[config.mk]
export PLATFORM = asap7
export DESIGN_NAME = ghost_motion_ctrl
export DESIGN_NICKNAME = d
export VERILOG_FILES = /design/src/rtl/ghost_motion_ctrl.sv
export SDC_FILE = /design/constraint.sdc
export NUM_CORES = 1
export LEC_CHECK = 0
export ABC_AREA = 1
export BUFFER_PORTS_ARGS = -buffer_cell BUFx2_ASAP7_75t_R
export CORE_ASPECT_RATIO = 1.1
export CORE_MARGIN = 1.5
export CORE_UTILIZATION = 45
export CORNER = TC
export DETAILED_ROUTE_END_ITERATION = 7
export PLACE_DENSITY = 0.72
export RECOVER_POWER = 100
export SLEW_MARGIN = 20
export SYNTH_ARGS = -nofsm -noshare
export SYNTH_HDL_FRONTEND = slang
export SYNTH_SLANG_ARGS = --single-unit
[constraint.sdc]
# times in ps, capacitances in fF
create_clock -name clk -period 1490 [get_ports clk]
set_input_delay 0 -clock clk [delete_from_list [all_inputs] [get_ports clk]]
set_output_delay 0 -clock clk [all_outputs]
set_load 5 [all_outputs]
[src/rtl/ghost_motion_ctrl.sv]
// Per-ghost maze walker: queries the four neighbour tiles at each tile centre, picks a heading
// toward the target tile and steps one pixel per frame. GHOST_FRIGHTENED_EN adds random turns.
module ghost_motion_ctrl #(
    parameter logic [8:0] START_X    = 9'd104,
    parameter logic [8:0] START_Y    = 9'd112,
    parameter logic [1:0] START_DIR  = 2'd1,
    parameter logic [4:0] SCATTER_TX = 5'd25,
    parameter logic [5:0] SCATTER_TY = 6'd0,
    parameter int         MAZE_COLS  = 28,
    parameter int         MAZE_ROWS  = 36
) (
    input  logic       clk,
    input  logic       rst,
`ifdef GHOST_FRIGHTENED_EN
    input  logic       frightened,
`endif
    input  logic       frame_tick,
    input  logic       chase,
    input  logic [8:0] pac_x,
    input  logic [8:0] pac_y,
    output logic [9:0] wall_addr,
    input  logic       wall_bit,
    output logic [8:0] x,
    output logic [8:0] y,
    output logic [1:0] dir,
    output logic       busy
);
    localparam logic [1:0] D_UP = 2'd0, D_LEFT = 2'd1, D_DOWN = 2'd2, D_RIGHT = 2'd3;
    localparam logic [5:0] COL_LAST = 6'(MAZE_COLS - 1);
    localparam logic [8:0] X_LAST   = 9'(MAZE_COLS * 8 - 1);

    typedef enum logic [2:0] {S_IDLE, S_QADDR, S_QDATA, S_DECIDE, S_MOVE} state_t;

    state_t          state, nxt;
    logic [1:0]      k, qk;
    logic [3:0]      nb_open, nb_ok, cand;
    logic [3:0][5:0] nb_tx, nb_ty;
    logic [3:0][6:0] cost;
    logic [5:0]      tile_x, tile_y, tgt_x, tgt_y;
    logic [1:0]      rev, dir_new;
    logic [6:0]      best_cost;
    logic            aligned, accept, chase_q, mode_flag, found;
    logic            cap_en, dec_en, move_en;
    logic            unused_ok;

    assign unused_ok = &{1'b0, pac_x[2:0], pac_y[2:0]};

    function automatic logic [6:0] absdiff(input logic [5:0] a, input logic [5:0] b);
        return (a > b) ? 7'(a - b) : 7'(b - a);
    endfunction

    assign tile_x  = x[8:3];
    assign tile_y  = y[8:3];
    assign aligned = (x[2:0] == 3'd0) && (y[2:0] == 3'd0);
    // busy stays high for one cycle after MOVE, so a tick there is dropped
    assign accept  = (state == S_IDLE) && frame_tick && !busy;
    assign qk      = (state == S_QDATA) ? k + 2'd1 : 2'd0;

    // Neighbour tiles; columns wrap through the tunnel, rows off the map are walls
    always_comb begin
        nb_tx[0] = tile_x;
        nb_ty[0] = tile_y - 6'd1;
        nb_ok[0] = (tile_y != 6'd0);
        nb_tx[1] = (tile_x == 6'd0) ? COL_LAST : tile_x - 6'd1;
        nb_ty[1] = tile_y;
        nb_ok[1] = 1'b1;
        nb_tx[2] = tile_x;
        nb_ty[2] = tile_y + 6'd1;
        nb_ok[2] = (int'(tile_y) + 1 < MAZE_ROWS);
        nb_tx[3] = (tile_x == COL_LAST) ? 6'd0 : tile_x + 6'd1;
        nb_ty[3] = tile_y;
        nb_ok[3] = 1'b1;
    end

    always_ff @(posedge clk) begin
        if (rst) state <= S_IDLE;
        else     state <= nxt;
    end

    always_comb begin
        nxt = state;
        case (state)
            S_IDLE:   if (accept) nxt = aligned ? S_QADDR : S_MOVE;
            S_QADDR:  nxt = S_QDATA;
            S_QDATA:  nxt = (k == 2'd3) ? S_DECIDE : S_QADDR;
            S_DECIDE: nxt = S_MOVE;
            S_MOVE:   nxt = S_IDLE;
            default:  nxt = S_IDLE;
        endcase
    end

    always_comb begin
        cap_en  = (state == S_QDATA);
        dec_en  = (state == S_DECIDE);
        move_en = (state == S_MOVE);
    end

`ifdef GHOST_FRIGHTENED_EN
    logic [15:0] lfsr;
    logic        fr_q;
    logic [1:0]  rnd_d;
`endif

    always_comb begin
        for (int i = 0; i < 4; i++)
            cost[i] = absdiff(nb_tx[i], tgt_x) + absdiff(nb_ty[i], tgt_y);
    end

    // Strict < over ascending index gives the UP > LEFT > DOWN > RIGHT tie order
    always_comb begin
        rev       = dir ^ 2'd2;
        cand      = nb_open & ~(4'b0001 << rev);
        dir_new   = rev;
        best_cost = '1;
        found     = 1'b0;
        for (int i = 0; i < 4; i++) begin
            if (cand[i] && (!found || cost[i] < best_cost)) begin
                dir_new   = 2'(i);
                best_cost = cost[i];
                found     = 1'b1;
            end
        end
`ifdef GHOST_FRIGHTENED_EN
        rnd_d = 2'd0;
        if (frightened) begin
            found   = 1'b0;
            dir_new = rev;
            for (int j = 0; j < 4; j++) begin
                rnd_d = lfsr[1:0] + 2'(j);
                if (!found && cand[rnd_d]) begin
                    dir_new = rnd_d;
                    found   = 1'b1;
                end
            end
        end
`endif
        if (mode_flag && nb_open[rev]) dir_new = rev;
    end

    always_ff @(posedge clk) begin
        if (rst) begin
            x         <= START_X;
            y         <= START_Y;
            dir       <= START_DIR;
            busy      <= 1'b0;
            wall_addr <= 10'd0;
            k         <= 2'd0;
            nb_open   <= 4'd0;
            tgt_x     <= 6'd0;
            tgt_y     <= 6'd0;
            chase_q   <= 1'b0;
            mode_flag <= 1'b0;
        end else begin
            busy <= (nxt != S_IDLE) || (state == S_MOVE);
            if (accept) begin
                tgt_x   <= chase ? pac_x[8:3] : 6'(SCATTER_TX);
                tgt_y   <= chase ? pac_y[8:3] : SCATTER_TY;
                chase_q <= chase;
                k       <= 2'd0;
                if (chase != chase_q) mode_flag <= 1'b1;
            end
            if (nxt == S_QADDR && nb_ok[qk])
                wall_addr <= 10'(int'(nb_ty[qk]) * MAZE_COLS + int'(nb_tx[qk]));
            if (cap_en) begin
                nb_open[k] <= nb_ok[k] & ~wall_bit;
                k          <= k + 2'd1;
            end
            if (dec_en) begin
                dir       <= dir_new;
                mode_flag <= 1'b0;
            end
`ifdef GHOST_FRIGHTENED_EN
            if (frightened && !fr_q) mode_flag <= 1'b1;
`endif
            if (move_en && !(aligned && !nb_open[dir])) begin
                case (dir)
                    D_UP:    y <= y - 9'd1;
                    D_LEFT:  x <= (x == 9'd0) ? X_LAST : x - 9'd1;
                    D_DOWN:  y <= y + 9'd1;
                    D_RIGHT: x <= (x == X_LAST) ? 9'd0 : x + 9'd1;
                    default: ;
                endcase
            end
        end
    end

`ifdef GHOST_FRIGHTENED_EN
    always_ff @(posedge clk) begin
        if (rst) begin
            lfsr <= 16'hACE1;
            fr_q <= 1'b0;
        end else begin
            lfsr <= {1'b0, lfsr[15:1]} ^ (lfsr[0] ? 16'hB400 : 16'h0000);
            fr_q <= frightened;
        end
    end
`endif

endmodule
* After elaboration in Yosys (flattened, before gate mapping)
Index checks and enable logic that the tools add are counted.
Widths: inputs -> output; s select.
** Word-level totals
- Register bits after elaboration :: 54
- Input port bits :: 23
- Output and inout bits :: 31
- Word-level logic and storage cells :: 160
** Operators by class
- Add/subtract/negate cells :: 27
- Multipliers :: 1
- Magnitude comparators :: 15
- Equality and inequality tests :: 12
- Shift operators :: 1
- Multiplexer cells :: 47
- Bitwise gates (word level) :: 6
- Reduce and logical (&&, ||, !) cells :: 38
** Operators with widths (number)
- $sub 6x6->7 :: 12
- $mux 7 :: 9
- $gt 6x6->1 :: 6
- $mux 6 :: 6
- $pmux 9 s2 :: 2
- $add 7x7->7 :: 4
- $bmux 6 s2 :: 2
- $lt 7x7->1 :: 3
- $add 9x1->9 const B :: 2
- $mux 2 :: 9
- $mux 9 :: 2
- $sub 9x1->9 const B :: 2
- $add 6x1->6 const B :: 2
- $lt 2x3->1 const B :: 4
- $pmux 3 s4 :: 1
- $sub 6x1->6 const B :: 2
- $logic_and 1x1->1 :: 11
- $add 10x6->10 :: 1
- $eq 9x8->1 const B :: 1
- $logic_not 3->1 :: 3
- $logic_not 9->1 :: 1
- $bmux 1 s2 :: 4
- $mul 6x3->8 const B :: 1
- $mux 1 :: 8
- 30 further kinds :: 49

* Logic depth before layout (Yosys ltp)
Gate-level depths: netlist (run 1).
- Depth in word-level cells :: 18
- Depth in mapped cells :: 41
- Depth with buffers taken out :: 38

* Least setup slack after synthesis (run 1)
OpenSTA, ideal clock, no wires.
- Path type :: register to register
- Start :: register y[5]
- End :: register dir[0]
- Library setup time :: 20.4 ps
- Arrival time :: 899.2 ps
- Data required time :: 1469.6 ps
- Setup slack :: 570.4 ps
- Cell stages (with the launch flop) :: 39
- Buffers on the path :: 2
- Clock period less this slack :: 919.6 ps
- Cells stage by stage :: DFFHQNx1 -> BUFx4f -> INVx3 -> NAND2x1 -> XOR2x2 -> NAND2x1 -> NAND2x1 -> NOR2x1 -> AOI21x1 -> INVx1 -> AO221x1 -> OA21x2 -> BUFx2 -> NOR2x1 -> AO21x1 -> FAx1 -> INVx1 -> FAx1 -> (+3 left out) -> AO21x1 -> FAx1 -> INVx1 -> AOI21x1 -> NOR2x2 -> NAND2x2 -> NOR2x1 -> NAND2x2 -> AOI21x1 -> OAI21x1 -> NAND2x1 -> NOR2x2 -> NAND3x1 -> INVx2 -> OAI21x1 -> OAI21x1 -> NAND2x1 -> NAND2x2
** On the way
- Longest elaborated chain between the ends :: 18
- Elaborated cells between the ends (all ways) :: 39
- Classes of those cells :: 12 x add/sub; 6 x order compare; 11 x mux; 10 x reduce/logical
** Ends and longest elaborated chain
- from (decl) :: RTL line 24 : output logic [8:0] y,
- from (signal assigned) :: RTL line 177 : D_UP: y <= y - 9'd1;
- from (signal assigned) :: RTL line 179 : D_DOWN: y <= y + 9'd1;
- $sub 6x1->6 :: RTL line 62 : nb_ty[0] = tile_y - 6'd1;
- $sub 6x6->7 or $gt 6x6->1 (tied branches) :: RTL line 49 : return (a > b) ? 7'(a - b) : 7'(b - a);
- $mux 7 :: RTL line 49
- $add 7x7->7 :: RTL line 106 : cost[i] = absdiff(nb_tx[i], tgt_x) + absdiff(nb_ty[i], tgt_y);
- $mux 7 :: RTL line 117 : if (cand[i] && (!found || cost[i] < best_cost)) begin
- $lt 7x7->1 :: RTL line 117
- $logic_or 1x1->1 :: RTL line 117
- $logic_and 1x1->1 :: RTL line 117
- (+2 left out)
- $logic_or 1x1->1 :: RTL line 117
- $logic_and 1x1->1 :: RTL line 117
- $mux 7 or $mux 1 (tied branches) :: RTL line 117
- $lt 7x7->1 or $logic_not 1->1 (tied branches) :: RTL line 117
- $logic_or 1x1->1 :: RTL line 117
- $logic_and 1x1->1 :: RTL line 117
- $reduce_bool 4->1 (no source line)
- $reduce_and 3->1 (no source line)
- to (signal assigned) :: RTL line 169 : dir <= dir_new;
- to (decl) :: RTL line 25 : output logic [1:0] dir,
Parallel ways exist; a longest one is shown, timed or not.
A chain may end at the register's enable or synchronous reset.

* Final worst setup path (run 1)
- Start :: register y[3]
- End :: register dir[1]
** On the way
- Longest elaborated chain between the ends :: 18
- Elaborated cells between the ends (all ways) :: 38
- Classes of those cells :: 12 x add/sub; 6 x order compare; 12 x mux; 8 x reduce/logical
** Ends and longest elaborated chain
- $sub 6x1->6 :: RTL line 62
- $sub 6x6->7 or $gt 6x6->1 (tied branches) :: RTL line 49
- $mux 7 :: RTL line 49
- $add 7x7->7 :: RTL line 106
- $mux 7 :: RTL line 117
- $lt 7x7->1 :: RTL line 117
- $logic_or 1x1->1 :: RTL line 117
- $logic_and 1x1->1 :: RTL line 117
- (+2 left out)
- $logic_or 1x1->1 :: RTL line 117
- $logic_and 1x1->1 :: RTL line 117
- $mux 7 or $mux 1 (tied branches) :: RTL line 117
- $lt 7x7->1 or $logic_not 1->1 (tied branches) :: RTL line 117
- $logic_or 1x1->1 :: RTL line 117
- $logic_and 1x1->1 :: RTL line 117
- $mux 2 (*) :: RTL line 117
- $mux 2 (*) :: RTL line 137 : if (mode_flag && nb_open[rev]) dir_new = rev;
Every way passes the cells marked *; elsewhere a longest branch is shown, timed or not.

==> out/summary.json, run 1 <==
{
  "outcome": {"value": "complete, no violations"},
  "grt_use_total": {"value": 0.08208},
  "synth.lib_cells_used.distinct": {"value": 42},
  "setup_tns": {"value": 0, "unit": "ps"},
  "clock.fmax": {"value": 900.9, "unit": "MHz"},
  "ioPinCount": {"value": 54},
  "detailroute.via_count": {"value": 10200},
  "design_power": {"value": 242.0, "unit": "uW"},
  "num_antenna_cells": {"value": 0},
  "dieWidth": {"value": 19.56, "unit": "um"},
  "critical_path_buf_inv_count": {"value": 6},
  "fp.coreArea": {"value": 298.9, "unit": "sq um"},
  "cp.required": {"value": 1542, "unit": "ps"},
  "route.detailed.vias_per_inst": {"value": 6.982},
  "min_path_type": {"value": "in -> reg"},
  "cap_violations": {"value": 0},
  "irDropWorstVdd": {"value": 0.7174, "unit": "mV"},
  "timing.hold.worst.start": {"value": "rst"},
  "synth_warnings": {"value": 1},
  "portion_of_synthesized_cell_area_occupied_by_the_leading_cell_type": {"value": 0.1159},
  "dr.pass1.iters": {"value": 3},
  "effective_utilization_at_floorplan": {"value": 0.4543},
  "die_area": {"value": 415.1, "unit": "sq um"},
  "route.antenna.remaining_nets": {"value": 0},
  "power.leakage": {"value": 0.1351, "unit": "uW"},
  "routed_wirelength": {"value": 2831, "unit": "um"},
  "slowest_cell_on_the_critical_path": {"value": "DFFHQNx1"},
  "cts_buffers": {"value": 5},
  "synth_area_leader_cell": {"value": "DFFHQNx1"},
  "final_layout_size_suffix_gt1_frac": {"value": 0.2570},
  "worstRegToRegCells": {"value": 35},
  "post_cts.repair.setup_buffers": {"value": 0},
  "utilization": {"value": 0.4772},
  "num-fill-cells": {"value": 1581},
  "critPathKind": {"value": "reg -> reg"},
  "clkSlewWorstSetupHoldPaths": {"value": 33, "unit": "ps"},
  "clock_skew": {"value": 4.337, "unit": "ps"},
  "timing.critical_path.to_type": {"value": "register"},
  "grt_start_max_net_pins": {"value": 38},
  "place.port_buffers": {"value": 47},
  "min_delay_worst_endpoint": {"value": "state[1]$_SDFF_PP0_"},
  "buffer_type_at_the_clock_tree_root": {"value": "BUFx4"},
  "cpMostUsedCell": {"value": "NAND2x1"},
  "postSynth.topFlopCell": {"value": "DFFHQNx1"},
  "wl_per_cell": {"value": 1.938, "unit": "um"},
  "cp-start-kind": {"value": "register"},
  "first_global_vias": {"value": 9509},
  "synth_area_leaders": {"value": "DFFHQNx1 (12%), NAND2x1 (10%), AOI21x1 (9.2%), NOR2x1 (8.0%), XOR2x2 (7.7%)"},
  "worstPathArrival": {"value": 1162, "unit": "ps"},
  "grt-ovfl-total": {"value": 0},
  "syn-cell-area": {"value": 135.8, "unit": "sq um"},
  "syn_nets": {"value": 1329},
  "slew_headroom": {"value": 0.4817},
  "whs_path_depth": {"value": 3},
  "hpwlAfterDp": {"value": 2410, "unit": "um"},
  "insertion_delay": {"value": 62, "unit": "ps"},
  "period_needed": {"value": 1110, "unit": "ps"},
  "final-max-slew-violation-count": {"value": 0},
  "rsz0062_at_grt": {"value": "no"},
  "worstReg2RegEnd": {"value": "dir[1]$_SDFFE_PP0P_"},
  "clock_sinks": {"value": 54},
  "initial_drc_count": {"value": 117},
  "die_h": {"value": 21.22, "unit": "um"},
  "post-route-drc-count": {"value": 0},
  "mean_post_synth_cell_area": {"value": 0.1059, "unit": "sq um"},
  "cts_max_level": {"value": 2},
  "crit_fanout": {"value": 15},
  "cts_hold_buffers": {"value": 28},
  "global_route_wire_length_before_repair": {"value": 4565, "unit": "um"},
  "final-hold-violation-count": {"value": 0},
  "post_cts.resized_instances": {"value": 0},
  "final_min_period_over_clock_period": {"value": 0.7450},
  "crit_path_max_incr_delay": {"value": 126, "unit": "ps"},
  "rows": {"value": 67},
  "num-nets-final": {"value": 1373},
  "synth.cells.most_frequent": {"value": "INVx1 (211), NAND2x1 (161), NOR2x1 (124)"},
  "area.growth.synth_to_final": {"value": 5.035, "unit": "%"},
  "async_flop_share": {"value": 0},
  "synth_register_bits": {"value": 54},
  "postSynthCellCount": {"value": 1282},
  "synthMostInstantiatedCell": {"value": "INVx1"},
  "r2r_start": {"value": "y[3]$_SDFFE_PP0P_"},
  "tritoncts": {"value": "built"},
  "synth_seq_area_share": {"value": 0.1159},
  "fin_hold_ws": {"value": 1.792, "unit": "ps"},
  "finalSetupViolCount": {"value": 0},
  "ctsLongestPathBuffers": {"value": 2},
  "gp_congestion": {"value": 0.5742},
  "cp_top_family": {"value": "simple AND/OR/NAND/NOR gates"},
  "max_slew.worst_pin.slew": {"value": 165.9, "unit": "ps"},
  "regToRegSetupSlack": {"value": 380, "unit": "ps"},
  "p_per_cell_area": {"value": 1697, "unit": "nW/um^2"}
}
==> stage by stage <==
step / cell area (sq um) / cells / worst slack, ps
after floorplan: 135.8 / 1282 / 570.4
after global placement: 139.6 / 1425 / 418.9
after detailed placement: 139.6 / 1425 / 405.3
after CTS: 142.9 / 1461 / 403.8
after global routing: 142.7 / 1461 / 316.6
final: 142.7 / 1461 / 380.0
==> report_power, final <==
part,total [uW],internal (uW),switching [uW]
registers,49.5,47.1,2.33
logic,162,61.2,101
clock network,30.3,14.5,15.8
total,242,123,119
==> worst max-delay path by stage <==
stage	from	to	slack (ps)	cells after the start
after detailed placement	y[3]$_SDFFE_PP0P_	dir[0]$_SDFFE_PP1P_	405	35
after global placement	y[3]$_SDFFE_PP0P_	dir[0]$_SDFFE_PP1P_	419	35
after global routing	y[3]$_SDFFE_PP0P_	dir[1]$_SDFFE_PP0P_	317	35
final	y[3]$_SDFFE_PP0P_	dir[1]$_SDFFE_PP0P_	380	35
after CTS	y[3]$_SDFFE_PP0P_	dir[0]$_SDFFE_PP1P_	404	35
after floorplan	y[5]$_SDFFE_PP1P_	dir[0]$_SDFFE_PP1P_	570	38
==> cell usage in the layout, fill, tap and decap left out, types with 2 or more instances in the layout <==
cell,netlist,layout
AO221x1,6,6
DFFHQNx1,54,54
AO32x1,4,4
BUFx2,22,75
AND3x1,26,26
XNOR2x2,10,10
OR4x1,2,2
OR2x2,2,2
AOI21x1,107,107
AOI22x1,2,2
AND4x1,4,4
OR3x1,17,17
BUFx4,0,5
INVx2,19,13
FAx1,24,24
NAND3x1,27,27
NOR2x2,15,15
OAI21x1,87,87
INVx1,211,219
NAND2x2,14,13
AO22x1,10,10
MAJx2,7,7
OA21x2,66,66
AO21x1,89,89
XOR2x2,65,65
NOR2x1,124,124
AND2x2,55,55
NAND2x1,161,162
OA211x2,6,6
NOR3x1,19,19
==> cell type report <==
cell class	count	area [sq um]	share of cell area
clock buffer	7	1.064	0.007461
timing repair buffer	76	5.555	0.03894
sequential	54	15.75	0.1104
multi-input combinational	957	105.9	0.7425
tap	134	3.907	0.02739
clock inverter	1	0.1166	0.0008177
inverter	232	10.34	0.07246
==> worst register-to-register path, delay by kind of cell (launching register included) <==
kind / cells / stage delay, ps
compound gates: 12 / 354
fa+ha+maj: 1 / 35
buf+inv: 6 / 167
flops: 1 / 126
simple gates: 16 / 419
==> cells by family after synthesis <==
group,share of synthesized area
AO/OA/AOI/OAI,0.3054
XOR/XNOR,0.08857
adder cells (fa/ha/maj),0.04283
buffers and inverters,0.1037
flip-flops,0.1159
AND/OR/NAND/NOR,0.3435
==> sequential cells by signal, summed over array words and instances, names as in the netlist <==
name and cells:
tgt_y 6, state 3, mode_flag 1, y 9, k 2, x 9
chase_q 1, nb_open 4, busy 1, wall_addr 10, dir 2, tgt_x 6
==> routing by layer <==
layer	vias up	track usage	routed length, um
M3	401	0.1909	1554
M6	0	0	0
M7	-	0	0
M1	4152	-	-
M5	0	0.009373	31
M2	5617	0.1784	1054
M4	31	0.01238	191
Note: power is estimated with default switching activity, not from simulation.
==> run 2: changes to the inputs <==
--- a/config.mk
+++ b/config.mk
@@ -5,14 +5,14 @@
 export SDC_FILE = /design/constraint.sdc
 export NUM_CORES = 1
 export LEC_CHECK = 0
-export ABC_AREA = 1
+export ABC_AREA = 0
 export BUFFER_PORTS_ARGS = -buffer_cell BUFx2_ASAP7_75t_R
 export CORE_ASPECT_RATIO = 1.1
 export CORE_MARGIN = 1.5
 export CORE_UTILIZATION = 45
 export CORNER = TC
 export DETAILED_ROUTE_END_ITERATION = 7
-export PLACE_DENSITY = 0.72
+export PLACE_DENSITY = 0.74
 export RECOVER_POWER = 100
 export SLEW_MARGIN = 20
 export SYNTH_ARGS = -nofsm -noshare
==> constraint.sdc (replaced) <==
# times in ps, capacitances in fF
create_clock -name clk -period 972 [get_ports clk]
set_input_delay 0 -clock clk [delete_from_list [all_inputs] [get_ports clk]]
set_output_delay 0 -clock clk [all_outputs]
set_load 5 [all_outputs]
==> run 2 against run 1 <==
  * Largest power group unchanged
  * Non-clock buffer count grew 21
  * Largest cell class unchanged
  * Highest routed layer unchanged
  * Worst hold slack improved by 0.86 ps
  * First-iteration DRC count rose by 90%
  * Power increased by 16%
  * Die area shrank 12%
  * Via count is 8.1% lower
  * Core utilization grew 0.65 points
==> out/summary.json, run 2 <==
{
  "outcome": {"value": "complete, no violations"},
  "hpwlAfterDp": {"value": 2074, "unit": "um"},
  "insertion_delay": {"value": 64, "unit": "ps"},
  "most-common-layout-cells": {"value": "INVx1 (114), XNOR2x2 (86), NAND2x1 (81), BUFx2 (80), AO21x1 (78)"},
  "cap_violations": {"value": 0},
  "synth_seq_area_share": {"value": 0.1342},
  "critical_path_buf_inv_count": {"value": 1},
  "syn-cell-area": {"value": 117.4, "unit": "sq um"},
  "route.detailed.vias_per_inst": {"value": 7.848},
  "slew_headroom": {"value": 0.4634},
  "synthMostInstantiatedCell": {"value": "INVx1"},
  "finalInstanceArea": {"value": 124.2, "unit": "sq um"},
  "num_antenna_cells": {"value": 0},
  "clock_sinks": {"value": 54},
  "ioPinCount": {"value": 54},
  "async_flop_share": {"value": 0},
  "die_area": {"value": 366.8, "unit": "sq um"},
  "die_h": {"value": 19.94, "unit": "um"},
  "clock.fmax": {"value": 1062, "unit": "MHz"},
  "routed_wirelength": {"value": 2623, "unit": "um"},
  "cts_buffers": {"value": 5},
  "rows": {"value": 62},
  "final-hold-violation-count": {"value": 0},
  "synth_register_bits": {"value": 54},
  "period_needed": {"value": 941.2, "unit": "ps"},
  "gp_congestion": {"value": 0.5783},
  "crit_path_max_incr_delay": {"value": 79, "unit": "ps"},
  "synth_area_leaders": {"value": "DFFHQNx1 (13%), XNOR2x2 (12%), OA21x2 (6.1%), NAND2x1 (6.0%), AO21x1 (5.8%)"},
  "synth.cells.most_frequent": {"value": "INVx1 (112), XNOR2x2 (86), NAND2x1 (81)"},
  "max_slew.worst_pin.slew": {"value": 171.7, "unit": "ps"},
  "timing.critical_path.to_type": {"value": "register"},
  "rsz0062_at_grt": {"value": "no"},
  "place.port_buffers": {"value": 47},
  "power.leakage": {"value": 0.1283, "unit": "uW"},
  "slowest_cell_on_the_critical_path": {"value": "DFFHQNx2"},
  "cp_top_family": {"value": "compound AO/OA/AOI/OAI gates"},
  "initial_drc_count": {"value": 222},
  "syn_nets": {"value": 1076},
  "final-max-slew-violation-count": {"value": 0},
  "clock_skew": {"value": 5.104, "unit": "ps"},
  "largest_registers": {"value": "wall_addr: 10 flops, x: 9 flops, y: 9 flops"},
  "num-nets-final": {"value": 1116},
  "clkSlewWorstSetupHoldPaths": {"value": 33, "unit": "ps"},
  "setup_tns": {"value": 0, "unit": "ps"},
  "buffer_type_at_the_clock_tree_root": {"value": "BUFx4"},
  "final_min_period_over_clock_period": {"value": 0.9683},
  "final_layout_size_suffix_gt1_frac": {"value": 0.4570},
  "ctsLongestPathBuffers": {"value": 2},
  "grt-ovfl-total": {"value": 0},
  "layout_commonest_cell": {"value": "INVx1"},
  "mean_post_synth_cell_area": {"value": 0.1141, "unit": "sq um"},
  "detailroute.via_count": {"value": 9370},
  "detailedPlace.worstSlack": {"value": 36.02, "unit": "ps"},
  "dieWidth": {"value": 18.40, "unit": "um"},
  "largest_register_ff_count": {"value": 10},
  "postSynthCellCount": {"value": 1029},
  "synth_area_leader_cell": {"value": "DFFHQNx1"},
  "postSynth.topFlopCell": {"value": "DFFHQNx1"},
  "dr.pass1.iters": {"value": 4},
  "grt_use_total": {"value": 0.08451},
  "worstPathArrival": {"value": 1003, "unit": "ps"},
  "effective_utilization_at_floorplan": {"value": 0.4572},
  "irDropWorstVdd": {"value": 0.8839, "unit": "mV"},
  "timing.final.ws_setup": {"value": 30.79, "unit": "ps"},
  "tritoncts": {"value": "built"},
  "cp.required": {"value": 1034, "unit": "ps"},
  "fp.coreArea": {"value": 256.7, "unit": "sq um"},
  "wl_per_cell": {"value": 2.197, "unit": "um"},
  "area.growth.synth_to_final": {"value": 5.801, "unit": "%"},
  "synth_warnings": {"value": 1},
  "global_route_wire_length_before_repair": {"value": 4127, "unit": "um"},
  "finalSetupViolCount": {"value": 0},
  "synth.lib_cells_used.distinct": {"value": 48},
  "biggest_register": {"value": "wall_addr"},
  "p_per_cell_area": {"value": 2258, "unit": "nW/um^2"},
  "crit_fanout": {"value": 11},
  "portion_of_synthesized_cell_area_occupied_by_the_leading_cell_type": {"value": 0.1342},
  "placedInstanceArea": {"value": 121.1, "unit": "sq um"},
  "cts_max_level": {"value": 2},
  "route.antenna.remaining_nets": {"value": 0},
  "min_path_type": {"value": "in -> reg"},
  "critPathKind": {"value": "reg -> reg"},
  "grt_start_max_net_pins": {"value": 38},
  "post-route-drc-count": {"value": 0},
  "cp-start-kind": {"value": "register"},
  "first_global_vias": {"value": 8314}
}
[run 2: worst paths after layout]
check | depth (start not counted) | from | end | slack [ps]
hold / removal | 5 | pac_y[7] | tgt_y[4]$_SDFFE_PP0P_ | 3
setup reg to reg | 25 | y[5]$_SDFFE_PP1P_ | dir[0]$_SDFFE_PP1P_ | 31
hold reg to reg | 3 | mode_flag$_SDFFE_PP0P_ | mode_flag$_SDFFE_PP0P_ | 79
setup / recovery | 25 | y[5]$_SDFFE_PP1P_ | dir[0]$_SDFFE_PP1P_ | 31
[run 2: layout make-up]
| type | instances | area (sq um) |
|---|---|---|
| clock buffer | 5 | 0.5103 |
| tap | 124 | 3.616 |
| clock inverter | 3 | 0.4957 |
| sequential | 54 | 15.78 |
| timing repair buffer | 97 | 7.319 |
| fill | 1307 | 132.5 |
| inverter | 117 | 5.205 |
| multi-input combinational | 794 | 91.26 |
[run 2: stage by stage]
step | total power, uW | hold WS, ps | util | cells
5_1_grt | 289.4 | 0.2525 | 0.4837 | 1194
4_1_cts | 278.7 | 0.2155 | 0.4835 | 1192
3_3_place_gp | 241.2 | 35.51 | 0.4719 | 1157
6_report | 280.3 | 2.655 | 0.4837 | 1194
2_1_floorplan | 227.7 | 26.96 | - | 1029
3_5_place_dp | 242.6 | 36.31 | 0.4719 | 1157
[run 2: logic make-up (layout without fill, tap and decap cells)]
kind of cell             Yosys count  count (layout)  share of synthesized area
XOR/XNOR                         111             111                     0.1519
AO/OA/AOI/OAI                    300             300                     0.2939
flip-flops                        54              54                     0.1342
adder cells (fa/ha/maj)           57              57                    0.07863
buffers and inverters            181             222                    0.08832
AND/OR/NAND/NOR                  326             326                     0.2530
[run 2: worst min-delay path, cell delays in order]
cell and delay [ps]:
BUFx2 15, BUFx2 17, AND3x1 15, AO21x1 18
AND2x2 18
[run 2: what timing repair did]
action,4_1_cts,5_1_grt
setup buffers,0,2
hold buffers,27,0
hold endpoints to repair,25,0
gates resized for setup,0,2
endpoints found under the setup margin,0,2
[run 2: metal layers]
| layer | GRT usage | routed length, um |
|---|---|---|
| M2 | 0.1884 | 921 |
| M3 | 0.1934 | 1419 |
| M4 | 0.006632 | 224 |
| M5 | 0.01460 | 58 |
| M6 | 0 | 0 |
| M7 | 0 | 0 |
[run 2: report_power, final]
part	switching [uW]	internal [uW]	total [uW]
Sequential	4.99	71.2	76.2
Clock	25.1	11.4	36.4
Combinational	83.9	83.7	168
Total	114	166	280
==> run 3: changes to the inputs <==
--- a/config.mk
+++ b/config.mk
@@ -9,10 +9,10 @@
 export BUFFER_PORTS_ARGS = -buffer_cell BUFx2_ASAP7_75t_R
 export CORE_ASPECT_RATIO = 1.1
 export CORE_MARGIN = 1.5
-export CORE_UTILIZATION = 45
+export CORE_UTILIZATION = 35
 export CORNER = TC
 export DETAILED_ROUTE_END_ITERATION = 7
-export PLACE_DENSITY = 0.74
+export PLACE_DENSITY = 0.63
 export RECOVER_POWER = 100
 export SLEW_MARGIN = 20
 export SYNTH_ARGS = -nofsm -noshare
==> run 3 against run 2 <==
  * Fmax increased by 0.55%
  * Final cell count rose by 1.8%
  * Power rose by 3.6%
==> out/summary.json, run 3 (synthesized netlist as in run 2, its figures left out) <==
{
  "clkSlewWorstSetupHoldPaths": {"value": 34, "unit": "ps"},
  "grt_use_total": {"value": 0.07088},
  "dr_wl_m4": {"value": 176, "unit": "um"},
  "top_layer": {"value": "M5"},
  "clock_skew": {"value": 4.927, "unit": "ps"},
  "total_switching_power": {"value": 112.8, "unit": "uW"},
  "cts_hold_buffers": {"value": 30},
  "post-route-drc-count": {"value": 0},
  "period_needed": {"value": 936.1, "unit": "ps"},
  "biggest_register": {"value": "wall_addr"},
  "clock_power_share": {"value": 0.163},
  "num_antenna_cells": {"value": 0},
  "effective_utilization_at_floorplan": {"value": 0.3560},
  "internal-power": {"value": 177.5, "unit": "uW"},
  "detailroute.via_count": {"value": 9352},
  "final_min_period_over_clock_period": {"value": 0.9630},
  "clock_sinks": {"value": 54},
  "min_path_type": {"value": "in -> reg"},
  "cp.required": {"value": 1036, "unit": "ps"},
  "cp-start-kind": {"value": "register"},
  "tritoncts": {"value": "built"},
  "largest_registers": {"value": "wall_addr: 10 flops, x: 9 flops, y: 9 flops"},
  "cts_buffers": {"value": 5},
  "power.combinational.fraction": {"value": 0.575},
  "post_cts.resized_instances": {"value": 0},
  "final-hold-violation-count": {"value": 0},
  "final-max-slew-violation-count": {"value": 0},
  "layout_commonest_cell": {"value": "INVx1"},
  "first_global_vias": {"value": 8213},
  "most-common-layout-cells": {"value": "INVx1 (113), XNOR2x2 (86), BUFx2 (86), NAND2x1 (81), AO21x1 (78)"},
  "area.growth.synth_to_final": {"value": 6.658, "unit": "%"},
  "insertion_delay": {"value": 64, "unit": "ps"},
  "final_layout_size_suffix_gt1_frac": {"value": 0.4586},
  "p_per_cell_area": {"value": 2320, "unit": "nW/um^2"},
  "dr.pass1.iters": {"value": 4},
  "max_slew.worst_pin.slew": {"value": 174.4, "unit": "ps"},
  "grt-ovfl-total": {"value": 0},
  "irDropWorstVdd": {"value": 0.7206, "unit": "mV"},
  "cts_max_level": {"value": 2},
  "hpwlAfterDp": {"value": 2127, "unit": "um"},
  "worstPathArrival": {"value": 1000, "unit": "ps"},
  "dieWidth": {"value": 20.46, "unit": "um"},
  "global_route_wire_length_before_repair": {"value": 4187, "unit": "um"},
  "setup_tns": {"value": 0, "unit": "ps"},
  "largest_register_ff_count": {"value": 10},
  "wl_m3": {"value": 1440, "unit": "um"},
  "finalSetupViolCount": {"value": 0},
  "rows": {"value": 70},
  "clock.fmax": {"value": 1068, "unit": "MHz"},
  "fin_hold_ws": {"value": 2.333, "unit": "ps"},
  "fp.coreArea": {"value": 329.7, "unit": "sq um"},
  "ctsLongestPathBuffers": {"value": 2},
  "crit_fanout": {"value": 10},
  "rsz0062_at_grt": {"value": "no"},
  "initial_drc_count": {"value": 189},
  "die_h": {"value": 22.21, "unit": "um"},
  "seqPwrFrac": {"value": 0.262},
  "die_area": {"value": 454.3, "unit": "sq um"},
  "route.detailed.vias_per_inst": {"value": 7.697},
  "gp_congestion": {"value": 0.5677},
  "netSwitchingFraction": {"value": 0.3885},
  "route.antenna.remaining_nets": {"value": 0},
  "design_power": {"value": 290.5, "unit": "uW"},
  "detail_route.wirelength.m2": {"value": 1032, "unit": "um"},
  "power.leakage": {"value": 0.1294, "unit": "uW"},
  "cap_violations": {"value": 0},
  "place.port_buffers": {"value": 47},
  "routed_wirelength": {"value": 2694, "unit": "um"},
  "post_cts.repair.setup_buffers": {"value": 0},
  "num-nets-final": {"value": 1121},
  "outcome": {"value": "complete, no violations"},
  "grt_start_max_net_pins": {"value": 43},
  "timing.critical_path.to_type": {"value": "register"},
  "slew_headroom": {"value": 0.4551},
  "critPathKind": {"value": "reg -> reg"},
  "wl_per_cell": {"value": 2.217, "unit": "um"},
  "ioPinCount": {"value": 54},
  "buffer_type_at_the_clock_tree_root": {"value": "BUFx4"}
}
## run 3: cell type report
| type | count | area [sq um] |
|---|---|---|
| Tap cell | 140 | 4.082 |
| Multi-Input combinational cell | 794 | 91.26 |
| Clock inverter | 1 | 0.1166 |
| Sequential cell | 54 | 15.75 |
| Inverter | 117 | 5.249 |
| Timing Repair Buffer | 102 | 7.669 |
| Fill cell | 1610 | 204.5 |
| Clock buffer | 7 | 1.064 |
## run 3: power groups by stage
| stage | Clock (uW) | Combinational (uW) | Sequential (uW) |
|---|---|---|---|
| 3_5_place_dp | 0 | 165 | 79.1 |
| 2_1_floorplan | 0 | 151 | 76.8 |
| 5_1_grt | 49.2 | 175 | 76.5 |
| 4_1_cts | 47.2 | 167 | 76.2 |
| 6_report | 47.3 | 167 | 76.2 |
| 3_3_place_gp | 0 | 164 | 79.1 |
## run 3: metal layers
| layer | global-route usage | up-vias |
|---|---|---|
| M6 | 0 | 0 |
| M3 | 0.1603 | 428 |
| M1 | - | 3577 |
| M2 | 0.1579 | 5302 |
| M7 | 0 | - |
| M4 | 0.008451 | 45 |
| M5 | 0.01228 | 0 |
## run 3: path summary, 6_finish.rpt
kind,startpoint,end,slack [ps],cells after the start
max reg2reg,y[3]$_SDFFE_PP0P_,dir[0]$_SDFFE_PP1P_,36,27
max,y[3]$_SDFFE_PP0P_,dir[0]$_SDFFE_PP1P_,36,27
min reg2reg,mode_flag$_SDFFE_PP0P_,mode_flag$_SDFFE_PP0P_,79,3
min,rst,dir[0]$_SDFFE_PP1P_,2,4
## run 3: worst max-delay path, cell delays in order (launching register included)
cell and delay, ps:
DFFHQNx1 91, OR2x2 47, OA21x2 24, AND2x2 24
MAJx2 29, AO21x1 31, MAJx2 32, MAJx2 35
INVx1 30, NAND2x1 17, OAI21x1 11, XNOR2x2 42
FAx1 23, INVx1 17, FAx1 22, INVx1 18
MAJx2 31, FAx1 99, NAND2x1 35, OA21x2 27
OA211x2 25, OA211x2 38, NOR2x2 28, AO21x2 36
XNOR2x1 21, OR4x1 38, OA21x2 26, OR4x1 35
## run 3: stage by stage
step	cells	util	setup slack, ps	area (sq um)
global route	1215	0.3797	5.216	125.2
global placement	1177	0.3700	47.01	122.0
CTS	1215	0.3802	40.92	125.3
finish	1215	0.3797	35.94	125.2
floorplan	1029	-	67.38	117.4
detailed placement	1177	0.3700	45.17	122.0
